[src/rtl/dbg_req_loader.sv]
// dbg_req_loader: buffers debug write requests and replays them as memory writes or core-reset control
module dbg_req_loader #(
    parameter int          FIFO_DEPTH = 4,
    parameter logic [31:0] CTRL_ADDR  = 32'hFFFF_0000
) (
    input  logic        clock,
    input  logic        reset,
    input  logic        req_valid,
    input  logic [31:0] req_bits_addr,
    input  logic [31:0] req_bits_data,
    output logic        req_ready,
    output logic        mem_valid,
    output logic [31:0] mem_addr,
    output logic [31:0] mem_data,
    input  logic        mem_ready,
    output logic        core_reset,
    output logic        err_misaligned,
    output logic [15:0] load_count
);
    localparam int AW = $clog2(FIFO_DEPTH);
    localparam logic [AW:0] FULL = (AW+1)'(FIFO_DEPTH);

    typedef enum logic [1:0] {IDLE, MEM, CTRL} state_t;

    state_t        state;
    logic [31:0]   fifo_addr [FIFO_DEPTH];
    logic [31:0]   fifo_data [FIFO_DEPTH];
    logic [AW-1:0] wr_ptr;
    logic [AW-1:0] rd_ptr;
    logic [AW:0]   count;
    logic [31:0]   head_addr;
    logic [31:0]   head_data;
    logic          empty;
    logic          misaligned;
    logic          push;
    logic          pop;

    assign empty      = count == '0;
    assign req_ready  = !reset && count != FULL;
    assign push       = req_valid && req_ready;
    assign head_addr  = fifo_addr[rd_ptr];
    assign head_data  = fifo_data[rd_ptr];
    assign misaligned = head_addr != CTRL_ADDR && head_addr[1:0] != 2'b00;
    assign pop        = (state == IDLE && !empty && misaligned) || state == CTRL || (state == MEM && mem_ready);

    // request storage; entries become visible at the head only after the push edge
    always_ff @(posedge clock) begin
        if (push) begin
            fifo_addr[wr_ptr] <= req_bits_addr;
            fifo_data[wr_ptr] <= req_bits_data;
        end
    end

    // pointers wrap naturally at the power-of-two depth; count disambiguates full from empty
    always_ff @(posedge clock) begin
        if (reset) begin
            wr_ptr <= '0;
            rd_ptr <= '0;
            count  <= '0;
        end else begin
            wr_ptr <= push ? wr_ptr + 1'b1 : wr_ptr;
            rd_ptr <= pop ? rd_ptr + 1'b1 : rd_ptr;
            count  <= count + (AW+1)'(push) - (AW+1)'(pop);
        end
    end

    // dispatch the head: memory write, control-register update, or drop with error
    always_ff @(posedge clock) begin
        if (reset) begin
            state          <= IDLE;
            mem_valid      <= 1'b0;
            mem_addr       <= '0;
            mem_data       <= '0;
            core_reset     <= 1'b1;
            err_misaligned <= 1'b0;
            load_count     <= '0;
        end else begin
            case (state)
                IDLE: begin
                    if (!empty) begin
                        if (head_addr == CTRL_ADDR) begin
                            state <= CTRL;
                        end else if (misaligned) begin
                            err_misaligned <= 1'b1;
                        end else begin
                            state     <= MEM;
                            mem_valid <= 1'b1;
                            mem_addr  <= head_addr;
                            mem_data  <= head_data;
                        end
                    end
                end
                MEM: begin
                    if (mem_ready) begin
                        state      <= IDLE;
                        mem_valid  <= 1'b0;
                        load_count <= load_count == 16'hFFFF ? load_count : load_count + 16'd1;
                    end
                end
                CTRL: begin
                    core_reset <= head_data[0];
                    state      <= IDLE;
                end
                default: state <= IDLE;
            endcase
        end
    end
endmodule
[config.mk]
export PLATFORM = ihp-sg13g2
export DESIGN_NAME = dbg_req_loader
export DESIGN_NICKNAME = d
export VERILOG_FILES = /design/src/rtl/dbg_req_loader.sv
export SDC_FILE = /design/constraint.sdc
export NUM_CORES = 1
export LEC_CHECK = 0
export ABC_AREA = 1
export BUFFER_PORTS_ARGS = -buffer_cell sg13g2_buf_4
export CAP_MARGIN = 20
export CORE_MARGIN = 20
export CORE_UTILIZATION = 50
export CTS_CLUSTER_DIAMETER = 30
export DETAILED_ROUTE_END_ITERATION = 6
export PLACE_DENSITY = 0.67
export SLEW_MARGIN = 20
export SYNTH_ARGS = -nofsm -noshare
export SYNTH_HDL_FRONTEND = slang
export SYNTH_SLANG_ARGS = --single-unit
[constraint.sdc]
create_clock -name clock -period 1.9 [get_ports clock]
set_clock_uncertainty 0.2 [all_clocks]
set_input_delay 0.19 -clock clock [delete_from_list [all_inputs] [get_ports clock]]
set_output_delay 0.19 -clock clock [all_outputs]
set_load 0.02 [all_outputs]
**Word-level counts from Yosys, hierarchy flattened**

Memory sizes are Yosys's and may differ from the RTL's. A register that Yosys moved wholly into a read port is not among the register bits.
Index checks and enable logic that the tools add are counted.

- Equality and inequality tests: 11
- Reductions and logical operators: 19
- Add/sub/neg operators: 5
- Bitwise gates (word level): 4
- Muxes and demuxes: 16

Operators with widths:

| cell | count |
|---|---|
| $eq A32 B32 Y1 const B | 1 |
| $ne A32 B32 Y1 const B | 1 |
| $add A16 B1 Y16 const B | 1 |
| $eq A16 B16 Y1 const B | 1 |
| $mux W2 | 8 |
| $ne A2 B2 Y1 const B | 4 |
| $reduce_and A4 Y1 | 2 |
| $logic_and A1 B1 Y1 | 6 |
| $mux W1 | 6 |
| $reduce_and A3 Y1 | 2 |
| $reduce_and A5 Y1 | 1 |
| $add A2 B1 Y2 const B | 2 |
| $not A1 Y1 | 4 |
| $pmux W2 S2 | 1 |
| $reduce_bool A2 Y1 | 2 |
| $add A3 B1 Y3 | 1 |
| $logic_not A3 Y1 | 1 |
| $ne A3 B2 Y1 const B | 1 |
| $ne A3 B3 Y1 const B | 1 |
| $sub A3 B1 Y3 | 1 |
| $eq A2 B1 Y1 const B | 1 |
| $eq A2 B2 Y1 const B | 1 |
| $logic_not A1 Y1 | 2 |
| $logic_not A2 Y1 | 1 |
| 2 further kinds | 3 |

- Memories: 2
- Bits in writable memories: 256
- Logic and storage cells: 67
- Bits of input ports: 68
- Register bits: 92
- Output and inout port bits: 84

Memories:

| memory | depth | width | rd ports | clocked after Yosys merged registers in | wr ports | line | source |
|---|---|---|---|---|---|---|---|
| fifo_addr | 4 | 32 | 1 | 1 | 1 | 26 | `logic [31:0] fifo_addr [FIFO_DEPTH];` |
| fifo_data | 4 | 32 | 1 | 1 | 1 | 27 | `logic [31:0] fifo_data [FIFO_DEPTH];` |

**Depth between registers and ports, before layout**

Gate-level depths: netlist of run 1.

- Depth after elaboration: 8
- Depth in mapped cells: 17
- Mapped depth without buffers: 14

**Worst setup path after synthesis of run 1**

No wires, ideal clock.

- Path kind: flip-flop to flip-flop
- From: register load_count[0]
- To: register load_count[3]
- Stages on the path, launching flop included: 12
- Library setup time: 0.121 ns
- Path buffers: 2
- Path slack: 0.155 ns
- Data required time: 1.579 ns
- Period minus slack after synthesis: 1.745 ns
- Arrival: 1.424 ns
- Path through: dfrbpq_1 > nand2_2 > nor3_2 > nand4_1 > nor3_2 > nand3_1 > nor3_2 > nand3_1 > buf_4 > buf_16 > a21oi_1 > nor2b_1

- Cells in the longest elaborated chain, start to end: 3
- Elaborated cells between the ends (all ways): 4
- Classes of those cells: 1 x add/sub; 1 x eq/ne; 1 x bitwise; 1 x reduce/logical

RTL lines:

| item | line | source |
|---|---|---|
| start, declared | 18 | `output logic [15:0] load_count` |
| start signal, assigned | 97 | `load_count <= load_count == 16'hFFFF ? load_count : load_count + 16'd1;` |
| parallel branches: the longest is 3 deep, another holds $add A16 B1 Y16 | n/a |  |

Parallel ways; which one is timed is not known.
A chain may end at the register's enable or synchronous reset.

==> flow_metrics.tcl, run 1 <==
set metrics [dict create \
    post_drt_via_cell_ratio 5.26 \
    critPathMaxStageDelay_ns 0.20 \
    top_level_ports 152 \
    synth.largest_area_cell "sg13g2_dfrbpq_1" \
    cts_tree "done" \
    dpl_worst_slack_ns -0.376 \
    final.min_clock_period_ns 2.02 \
    number_of_global_route_vias_before_repair 14700 \
    vdd_ir_drop_max_mv 24.0 \
    yosysUniqueCellTypes 28 \
    dpl-instance-area_um2 35400 \
    dp.cells 2439 \
    synthesis.area_um2 29300 \
    max_slew.worst_pin.slew_ns 0.279 \
    worst_ep_required_time_ns 1.98 \
    drcViolationCount 0 \
    die_w_um 282 \
    cts.htree.levels 4 \
    root_buffer "sg13g2_buf_8" \
    grt_busiest_layer "Metal2" \
    setup.worst_path.end_class "flip-flop" \
    hpwl_after_detailed_placement_um 45500 \
    metal2_layer_usage_reported_by_global_route_pct 25.9 \
    hp-class "flip-flop to flip-flop" \
    place_congestion 0.500 \
    final_layout_size_suffix_gt1_share_pct 20.5 \
    fin_cells 2744 \
    reg2reg_slack_ns -0.12 \
    netlist_top_cells_area "sg13g2_dfrbpq_1 (58%), sg13g2_o21ai_1 (10%), sg13g2_nand2_1 (8.9%)" \
    largest_net_degree_at_the_start_of_global_routing 17 \
    final_cell_mix "sg13g2_tiehi (350), sg13g2_dfrbpq_1 (348), sg13g2_nand2_1 (332)" \
    worst-endpoint-arrival_ns 2.10 \
    cp_common_cell "sg13g2_buf_16" \
    global_route_wire_length_before_repair_um 98300 \
    critPathLaunchType "flip-flop" \
    mostFrequentLayoutCell "sg13g2_tiehi" \
    pwrdens_nw_per_um2 827 \
    gr-usage-metal3_pct 16.1 \
    violated_checks "max-fanout violations, negative setup slack" \
    final_nets 2726 \
    grt.metal4_usage_pct 0.0646 \
    design.die.area_um2 79700 \
    worstSkewPairLatency_ns 0.42 \
    yosysWarnings 1 \
    layout_setup_ws_ns -0.119 \
    wl_per_cell_um 23.5 \
    initial_utilization_pct 50.9 \
    drt_iter0_markers 545 \
    stdcell_area_um2 44800 \
    floorplan.core_area_um2 57600 \
    ys_seq_area_share_pct 58.4 \
    max_freq_mhz 495 \
    track_usage_pct 10.3 \
    worst_slew_margin_rel_pct 88.9 \
    cp_cell_sequence "buf_16, inv_8, buf_8, buf_2, nand2_1, a22oi_1, nand3_1, nor2_1, nor2b_2, nand2_2, nand2_2, buf_8, buf_16, buf_16, buf_1, nor2_2, a21oi_2, nor2_1" \
    total_leakage_power_nw 1250 \
    finalCritPeriodShare_pct 106 \
    unrepaired_setup_endpoints_after_global_routing "yes" \
    criticalPathCategory "flip-flop to flip-flop" \
    drt.antenna.violating_nets 0 \
    timing.final.hold_violations 0 \
    critical-path-slowest-cell "sg13g2_dfrbpq_2" \
    final-max-slew-violation-count 0 \
    grt_antenna_before_repair 0 \
    fin_total_pwr_w 0.0370 \
    via_count 14400 \
    cts_buffers 116 \
    synth.avg_cell_area_um2 16.4 \
    pins_over_their_fanout_limit 1 \
    timing.hold.worst.start "fifo_addr[1][31]" \
    clkSlewWorstSetupHoldPaths_ns 0.02 \
    tapCellCount 0 \
    n_antenna_cell 0 \
    gr-total-overflow 0 \
    detailedRoute.firstPassIterationCount 4 \
    outcome "complete, but fails checks" \
    drt-total-wl_um 64500 \
    cts-root-to-sink-buffers 3 \
    yosys.area.top_type_share_pct 58.4 \
    tritoncts_num_sinks 350 \
    postSynthRegisterBits 350 \
    die_height_um 282 \
    synthCells 1788 \
    layout-area-overhead-vs-synth_pct 52.6 \
    worstPathMaxFanout 7 \
    max_capacitance_violation_count 0 \
    placement.io_buffers 151 \
    row_count 63 \
    setup_viol 49 \
]
==> registers in the layout (all words and copies together), names as in the netlist, named ones only <==
register        count
mem_addr           32
state               2
core_reset          1
fifo_data         128
err_misaligned      1
mem_data           32
wr_ptr              2
rd_ptr              2
load_count         16
mem_valid           1
fifo_addr         128
count               3
==> per-layer routing <==
layer | routed length (µm) | vias up
Metal2 | 35600 | 6526
Metal5 | 0 | -
Metal1 | - | 7637
Metal3 | 27500 | 258
Metal4 | 1430 | 0
==> synthesized netlist by cell type, drive strengths merged <==
master and count:
a21o 1, a21oi 201, a22oi 7, and2 2
and3 5, buf 125, dfrbpq 350, inv 161
mux2 31, nand2 361, nand2b 6, nand3 41
nand4 7, nor2 129, nor2b 9, nor3 16
nor4 1, o21ai 326, tiehi 1, xnor2 7
xor2 1
==> where the power goes <==
group | internal, W | switching, W
sequential | 0.0132 | 0.000934
clock | 0.0105 | 0.00355
combinational | 0.00443 | 0.00439
==> worst max-delay path, delay by kind of cell (launching register included) <==
| kind | cells | cell delay (ns) |
|---|---|---|
| compound gates | 2 | 0.22 |
| buf+inv | 8 | 0.61 |
| flops | 1 | 0.20 |
| simple gates | 8 | 0.64 |
==> through the flow <==
step / util, % / setup TNS, ns / hold WS, ns
finish: 77.7 / -1.71 / 0.0839
global route: 77.7 / -8.69 / 0.0969
CTS: 76.1 / -0.315 / 0.0846
detailed placement: 61.5 / -14.47 / 0.0798
global placement: 61.5 / -7.70 / 0.0764
floorplan: - / 0 / 0.0565
==> path summary, 6_finish.rpt <==
path	to	cells past startpoint
max	mem_data[0]	18
min	fifo_addr[1][31]	2
max reg2reg	mem_data[0]	18
min reg2reg	fifo_addr[1][31]	2
==> cell type report <==
| class | count | area, µm² |
|---|---|---|
| Clock buffer | 145 | 6210 |
| Clock inverter | 59 | 403 |
| Fill cell | 2248 | 12900 |
| Inverter | 161 | 905 |
| Multi-Input combinational cell | 1151 | 10500 |
| Sequential cell | 350 | 17100 |
| Tie cell | 350 | 2540 |
| Timing Repair Buffer | 528 | 7080 |
==> cell families after synthesis <==
logic type	share of synthesized area (%)
and+or+nand+nor	15.1
DFF	58.4
buffers and inverters	7.57
AOI/OAI and AO/OA	16.6
xor gates and xnor gates	0.396
other	0.0247
muxes	1.92
==> what timing repair did <==
item	CTS	global route
endpoints found under the setup margin	68	108
endpoints found under the hold margin	285	0
pin swaps	20	38
resized for setup	85	122
hold buffers	68	0
setup buffers	23	16
No activity file was read; power rests on OpenSTA's default activity.
==> run 2: changes to the inputs <==
clock period = 2 ns   (was 1.9 ns; I/O delays follow)
==> flow_metrics.tcl, run 2 (same netlist as run 1, synthesis figures left out) <==
set metrics [dict create \
    total_switching_power_w 0.00829 \
    max_freq_mhz 488 \
    n_fill_cell 2297 \
    drt-total-wl_um 63500 \
    setup.worst_path.end_class "flip-flop" \
    destination_of_the_worst_register_to_register_timing_path "mem_addr[6]" \
    largest_net_degree_at_the_start_of_global_routing 17 \
    floorplan.core_area_um2 57600 \
    criticalPathCategory "flip-flop to flip-flop" \
    final_nets 2726 \
    grt_antenna_before_repair 0 \
    setup-tns-final_ns -0.316 \
    clock_power_share_pct 39.1 \
    drt.antenna.violating_nets 0 \
    final-max-slew-violation-count 0 \
    track_usage_pct 10.2 \
    finalCritPeriodShare_pct 102 \
    worst_ep_required_time_ns 2.09 \
    worstSkewPairLatency_ns 0.41 \
    tritoncts_num_sinks 350 \
    timing.final.hold_violations 0 \
    wl_per_cell_um 23.2 \
    pwr-share-comb_pct 22.4 \
    final_layout_size_suffix_gt1_share_pct 19.0 \
    placement.io_buffers 151 \
    unrepaired_setup_endpoints_after_global_routing "yes" \
    worst_slew_margin_rel_pct 88.4 \
    cts_tree "done" \
    mostFrequentLayoutCell "sg13g2_tiehi" \
    worst_setup_path_endpoint "mem_addr[6]" \
    setup_viol 16 \
    die_w_um 282 \
    reg_top3 "fifo_addr x128, fifo_data x128" \
    cts-root-to-sink-buffers 3 \
    vdd_ir_drop_max_mv 17.3 \
    total_leakage_power_nw 1260 \
    fin_cells 2744 \
    gr-total-overflow 0 \
    violated_checks "max-fanout violations, negative setup slack" \
    row_count 63 \
    n_antenna_cell 0 \
    place_congestion 0.500 \
    switching_share_pct 23.9 \
    die_height_um 282 \
    tapCellCount 0 \
    cts.htree.levels 4 \
    via_count 14400 \
    reg2reg_slack_ns -0.05 \
    layout_setup_ws_ns -0.0484 \
    outcome "complete, but fails checks" \
    hpwl_after_detailed_placement_um 45400 \
    global_route_wire_length_before_repair_um 97800 \
    r2r.worst_path.cells 16 \
    detailedRoute.firstPassIterationCount 5 \
    top_level_ports 152 \
    design.die.area_um2 79700 \
    post_drt_via_cell_ratio 5.25 \
    worstPathMaxFanout 8 \
    max_capacitance_violation_count 0 \
    relative_contribution_of_sequential_cells_to_total_power_pct 38.6 \
    critPathLaunchType "flip-flop" \
    drcViolationCount 0 \
    number_of_global_route_vias_before_repair 14800 \
    initial_utilization_pct 50.9 \
    internal_power_w 0.0264 \
    dp.cells 2423 \
    hp-class "flip-flop to flip-flop" \
    worst-endpoint-arrival_ns 2.14 \
    root_buffer "sg13g2_buf_8" \
    final.min_clock_period_ns 2.05 \
    max_slew.worst_pin.slew_ns 0.291 \
    drt_iter0_markers 709 \
    final_cell_mix "sg13g2_tiehi (350), sg13g2_dfrbpq_1 (348), sg13g2_nand2_1 (336)" \
    pins_over_their_fanout_limit 1 \
    layout-area-overhead-vs-synth_pct 51.2 \
    clkSlewWorstSetupHoldPaths_ns 0.02 \
    cts_buffers 121 \
    pwrdens_nw_per_um2 783 \
]
## run 2: cell types whose count changed in the layout (fill, tap and decap cells not counted), sizes merged
cell         delta
dlygate4sd3     -1
inv             +1
## run 2: layout make-up
type                            count  area [µm²]  share of cell area, %
Clock buffer                      149        6300                   14.2
Clock inverter                     60         423                  0.953
Inverter                          161         894                   2.02
Multi-Input combinational cell   1151       10300                   23.3
Sequential cell                   350       17100                   38.7
Tie cell                          350        2540                   5.73
Timing Repair Buffer              523        6710                   15.1
## run 2: repair_timing
item | 4_1_cts | 5_1_grt
hold buffers | 67 | 0
endpoints found under the hold margin | 286 | 0
setup buffers | 31 | 28
pin swaps | 13 | 31
resized for setup | 42 | 112
endpoints found under the setup margin | 64 | 74
## run 2: power by group through the flow
stage | combinational (W) | clock, W | sequential (W)
finish | 0.00777 | 0.0136 | 0.0134
global route | 0.00851 | 0.0140 | 0.0135
CTS | 0.00671 | 0.0136 | 0.0134
detailed placement | 0.00623 | 0 | 0.0134
global placement | 0.00610 | 0 | 0.0134
floorplan | 0.00359 | 0 | 0.0134
## run 2: worst min-delay path by stage
| stage | slack, ns | start | endpoint | cells after the start |
|---|---|---|---|---|
| finish | 0.08 | mem_addr[1] | mem_addr[1] | 1 |
| global route | 0.1 | fifo_data[0][29] | fifo_data[0][29] | 2 |
| CTS | 0.08 | mem_addr[1] | mem_addr[1] | 1 |
| detailed placement | 0.08 | mem_addr[1] | mem_addr[1] | 1 |
| global placement | 0.07 | rd_ptr[1] | rd_ptr[1] | 1 |
| floorplan | 0.06 | rd_ptr[1] | flip-flop | 1 |
## run 2: worst max-delay path: stages, from the launching register on
cell	delay, ns
sg13g2_dfrbpq_2	0.18
sg13g2_buf_8	0.10
sg13g2_buf_16	0.09
sg13g2_buf_4	0.10
sg13g2_a21oi_1	0.07
sg13g2_a22oi_1	0.13
sg13g2_nand4_1	0.19
sg13g2_nand2b_1	0.17
sg13g2_nor2_2	0.11
sg13g2_nand2_2	0.08
sg13g2_nand2_2	0.06
sg13g2_buf_8	0.10
sg13g2_buf_16	0.09
sg13g2_buf_16	0.07
sg13g2_nor2_2	0.03
sg13g2_a21oi_1	0.10
sg13g2_nor2_1	0.06
## run 2: metal layers
| metal | vias up | wire length [µm] | global-route usage (%) |
|---|---|---|---|
| Metal1 | 7641 | - | - |
| Metal2 | 6501 | 35000 | 25.2 |
| Metal3 | 260 | 27200 | 16.3 |
| Metal4 | 6 | 1300 | 0.0700 |
| Metal5 | - | 37 | 0 |
## run 2: metrics by stage
step	utilization (%)	setup WS, ns	area [µm²]	power (W)	hold slack [ns]
after floorplan	-	0.255	31900	0.0170	0.0565
after global placement	61.1	-0.0654	35200	0.0195	0.0746
final	77.0	-0.0484	44400	0.0347	0.0812
after detailed placement	61.1	-0.249	35200	0.0196	0.0779
after CTS	75.4	-0.00703	43400	0.0337	0.0847
after global routing	77.0	-0.126	44400	0.0360	0.0979
==> run 3: changes to the inputs <==
ABC_AREA = not set   (was 1)
PLACE_DENSITY = 0.68   (was 0.67)
==> flow_metrics.tcl, run 3 <==
set metrics [dict create \
    global_route_wire_length_before_repair_um 82700 \
    critPathLaunchType "flip-flop" \
    cp_cell_sequence "buf_16, buf_8, buf_16, mux4_1, inv_2, nand4_1, or4_1, o21ai_1, buf_8, buf_16, buf_16, nand2b_1, a21oi_1" \
    final.min_clock_period_ns 2.06 \
    dpl_worst_slack_ns -0.156 \
    layout-area-overhead-vs-synth_pct 49.8 \
    total_leakage_power_nw 1240 \
    setup.worst_path.end_class "flip-flop" \
    drcViolationCount 0 \
    final_nets 1914 \
    tapCellCount 0 \
    synthCells 1073 \
    mostFrequentLayoutCell "sg13g2_tiehi" \
    netlist_top_cells_area "sg13g2_dfrbpq_1 (61%), sg13g2_mux2_1 (17%), sg13g2_mux4_1 (8.6%)" \
    drt_iter0_markers 406 \
    drt.antenna.violating_nets 0 \
    worstSkewPairLatency_ns 0.41 \
    largest_net_degree_at_the_start_of_global_routing 17 \
    worst_ep_required_time_ns 2.08 \
    cts_buffers 116 \
    layout_setup_ws_ns -0.0596 \
    worst-endpoint-arrival_ns 2.14 \
    yosys.area.top_type_share_pct 61.1 \
    criticalPathCategory "flip-flop to flip-flop" \
    yosysUniqueCellTypes 32 \
    unrepaired_setup_endpoints_after_global_routing "yes" \
    stdcell_area_um2 42000 \
    yosysWarnings 1 \
    dpl-instance-area_um2 33500 \
    worst_slew_margin_rel_pct 85.9 \
    setup_viol 56 \
    row_count 61 \
    n_fill_cell 1939 \
    initial_utilization_pct 51.4 \
    root_buffer "sg13g2_buf_8" \
    track_usage_pct 9.17 \
    n_antenna_cell 0 \
    timing.final.hold_violations 0 \
    final-max-slew-violation-count 0 \
    final_cell_mix "sg13g2_tiehi (350), sg13g2_dfrbpq_1 (348), sg13g2_mux2_1 (261)" \
    ys_seq_area_share_pct 61.1 \
    layout.core_utilization_pct 77.0 \
    synth.avg_cell_area_um2 26.1 \
    cp_common_cell "sg13g2_buf_16" \
    netlist_top_cells_count "sg13g2_dfrbpq_1 (350), sg13g2_mux2_1 (261), sg13g2_nand2_1 (74)" \
    top_level_ports 152 \
    gr-total-overflow 0 \
    yosys.cell_count.top_type "sg13g2_dfrbpq_1" \
    postSynthRegisterBits 350 \
    die_w_um 277 \
    via_count 10100 \
    synthesis.area_um2 28100 \
    finalCritPeriodShare_pct 103 \
    synth.largest_area_cell "sg13g2_dfrbpq_1" \
    vdd_ir_drop_max_mv 11.6 \
    post_drt_via_cell_ratio 5.23 \
    internal_power_w 0.0263 \
    grt_antenna_before_repair 0 \
    floorplan.core_area_um2 54600 \
    drt-total-wl_um 54000 \
    relative_contribution_of_sequential_cells_to_total_power_pct 40.4 \
    violated_checks "max-fanout violations, negative setup slack" \
    reg_top3 "fifo_addr x128, fifo_data x128" \
    cts.htree.levels 4 \
    clkSlewWorstSetupHoldPaths_ns 0.02 \
    die_height_um 277 \
    postSynth.topFlopCell "sg13g2_dfrbpq_1" \
    worstPathMaxFanout 8 \
    hp-class "flip-flop to flip-flop" \
    setup-tns-final_ns -1.50 \
    total_switching_power_w 0.00657 \
    switching_share_pct 20.0 \
    max_freq_mhz 486 \
    clock_power_share_pct 41.2 \
    max_capacitance_violation_count 0 \
    number_of_global_route_vias_before_repair 11400 \
    pwrdens_nw_per_um2 782 \
    tritoncts_num_sinks 350 \
    place_congestion 0.514 \
    max_slew.worst_pin.slew_ns 0.354 \
    critical-path-slowest-cell "sg13g2_dfrbpq_2" \
    whs_ns 0.0782 \
    design.die.area_um2 76700 \
    hpwl_after_detailed_placement_um 38600 \
    pins_over_their_fanout_limit 1 \
    wl_per_cell_um 28.0 \
    detailedRoute.firstPassIterationCount 4 \
    placement.io_buffers 151 \
    outcome "complete, but fails checks" \
    final_layout_size_suffix_gt1_share_pct 23.5 \
    critPathMaxStageDelay_ns 0.23 \
    cts_tree "done" \
    cts-root-to-sink-buffers 3 \
    pwr-share-comb_pct 18.3 \
]
run 3: changes by cell type in the layout (fill, tap and decap cells not counted), moves of 15 or more:
cell             delta
sg13g2_o21ai_1    -322
sg13g2_nand2_1    -293
sg13g2_mux2_1     +230
sg13g2_inv_1      -156
sg13g2_a21oi_1    -126
sg13g2_buf_1      -112
sg13g2_nor2_1      -70
sg13g2_mux4_1      +63
sg13g2_nand2b_1    +32
sg13g2_nor2_2      -27
sg13g2_buf_8       -15
run 3: what timing repair did:
item / 4_1_cts / 5_1_grt
gates resized for setup: 50 / 42
setup buffers: 9 / 5
gates cloned: 0 / 0
hold buffers: 66 / 1
endpoints found under the hold margin: 269 / 10
pin swaps: 34 / 25
setup endpoints to repair: 65 / 68
run 3: logic make-up (layout without fill, tap and decap cells):
logic type	after synthesis	count (layout)	share of synthesized area, %
AO/OA/AOI/OAI	72	72	2.33
XOR/XNOR	18	18	0.931
multiplexers	324	324	25.4
other	1	350	0.0259
buffers and inverters	82	590	3.29
flip-flops	350	350	61.1
AND/OR/NAND/NOR	226	226	6.88
run 3: power groups by stage:
| stage | Clock, W | Combinational, W | Sequential, W |
|---|---|---|---|
| floorplan | 0 | 0.00353 | 0.0132 |
| CTS | 0.0136 | 0.00585 | 0.0133 |
| detailed placement | 0 | 0.00536 | 0.0133 |
| finish | 0.0135 | 0.00603 | 0.0133 |
| global route | 0.0139 | 0.00645 | 0.0135 |
| global placement | 0 | 0.00529 | 0.0133 |
run 3: worst paths after layout:
check	start	endpoint	slack, ns	cells past startpoint
min	mem_addr[0]	mem_addr[0]	0.08	1
min reg2reg	mem_addr[0]	mem_addr[0]	0.08	1
max reg2reg	flip-flop	mem_data[21]	-0.06	13
max	flip-flop	mem_data[21]	-0.06	13
run 3: layout make-up:
type / count / area (µm²) / share of cell area, %
sequential: 350 / 17100 / 40.8
multi-input combinational: 640 / 10200 / 24.3
clock buffer: 148 / 6300 / 15.0
timing repair buffer: 379 / 5380 / 12.8
tie: 350 / 2540 / 6.04
clock inverter: 54 / 372 / 0.885
inverter: 9 / 52.6 / 0.125
run 3: worst max-delay path, delay by kind of cell, from the launching register on:
| family | cells | cell delay [ns] |
|---|---|---|
| AO/OA/AOI/OAI | 2 | 0.21 |
| buffers and inverters | 7 | 0.61 |
| flip-flops | 1 | 0.23 |
| multiplexers | 1 | 0.23 |
| AND/OR/NAND/NOR | 3 | 0.44 |
run 3: metrics by stage:
stage	instances	total power (W)
after floorplan	1422	0.0167
after global placement	1647	0.0186
after detailed placement	1647	0.0187
after CTS	1924	0.0327
after global routing	1930	0.0338
final	1930	0.0329
run 3: layer usage:
layer   wire, µm  vias to the layer above  global-route usage (%)
Metal5         6                        -                       0
Metal4       474                        2                       0
Metal3     22600                       60                    14.2
Metal2     30900                     4524                    23.4
Metal1         -                     5504                       -
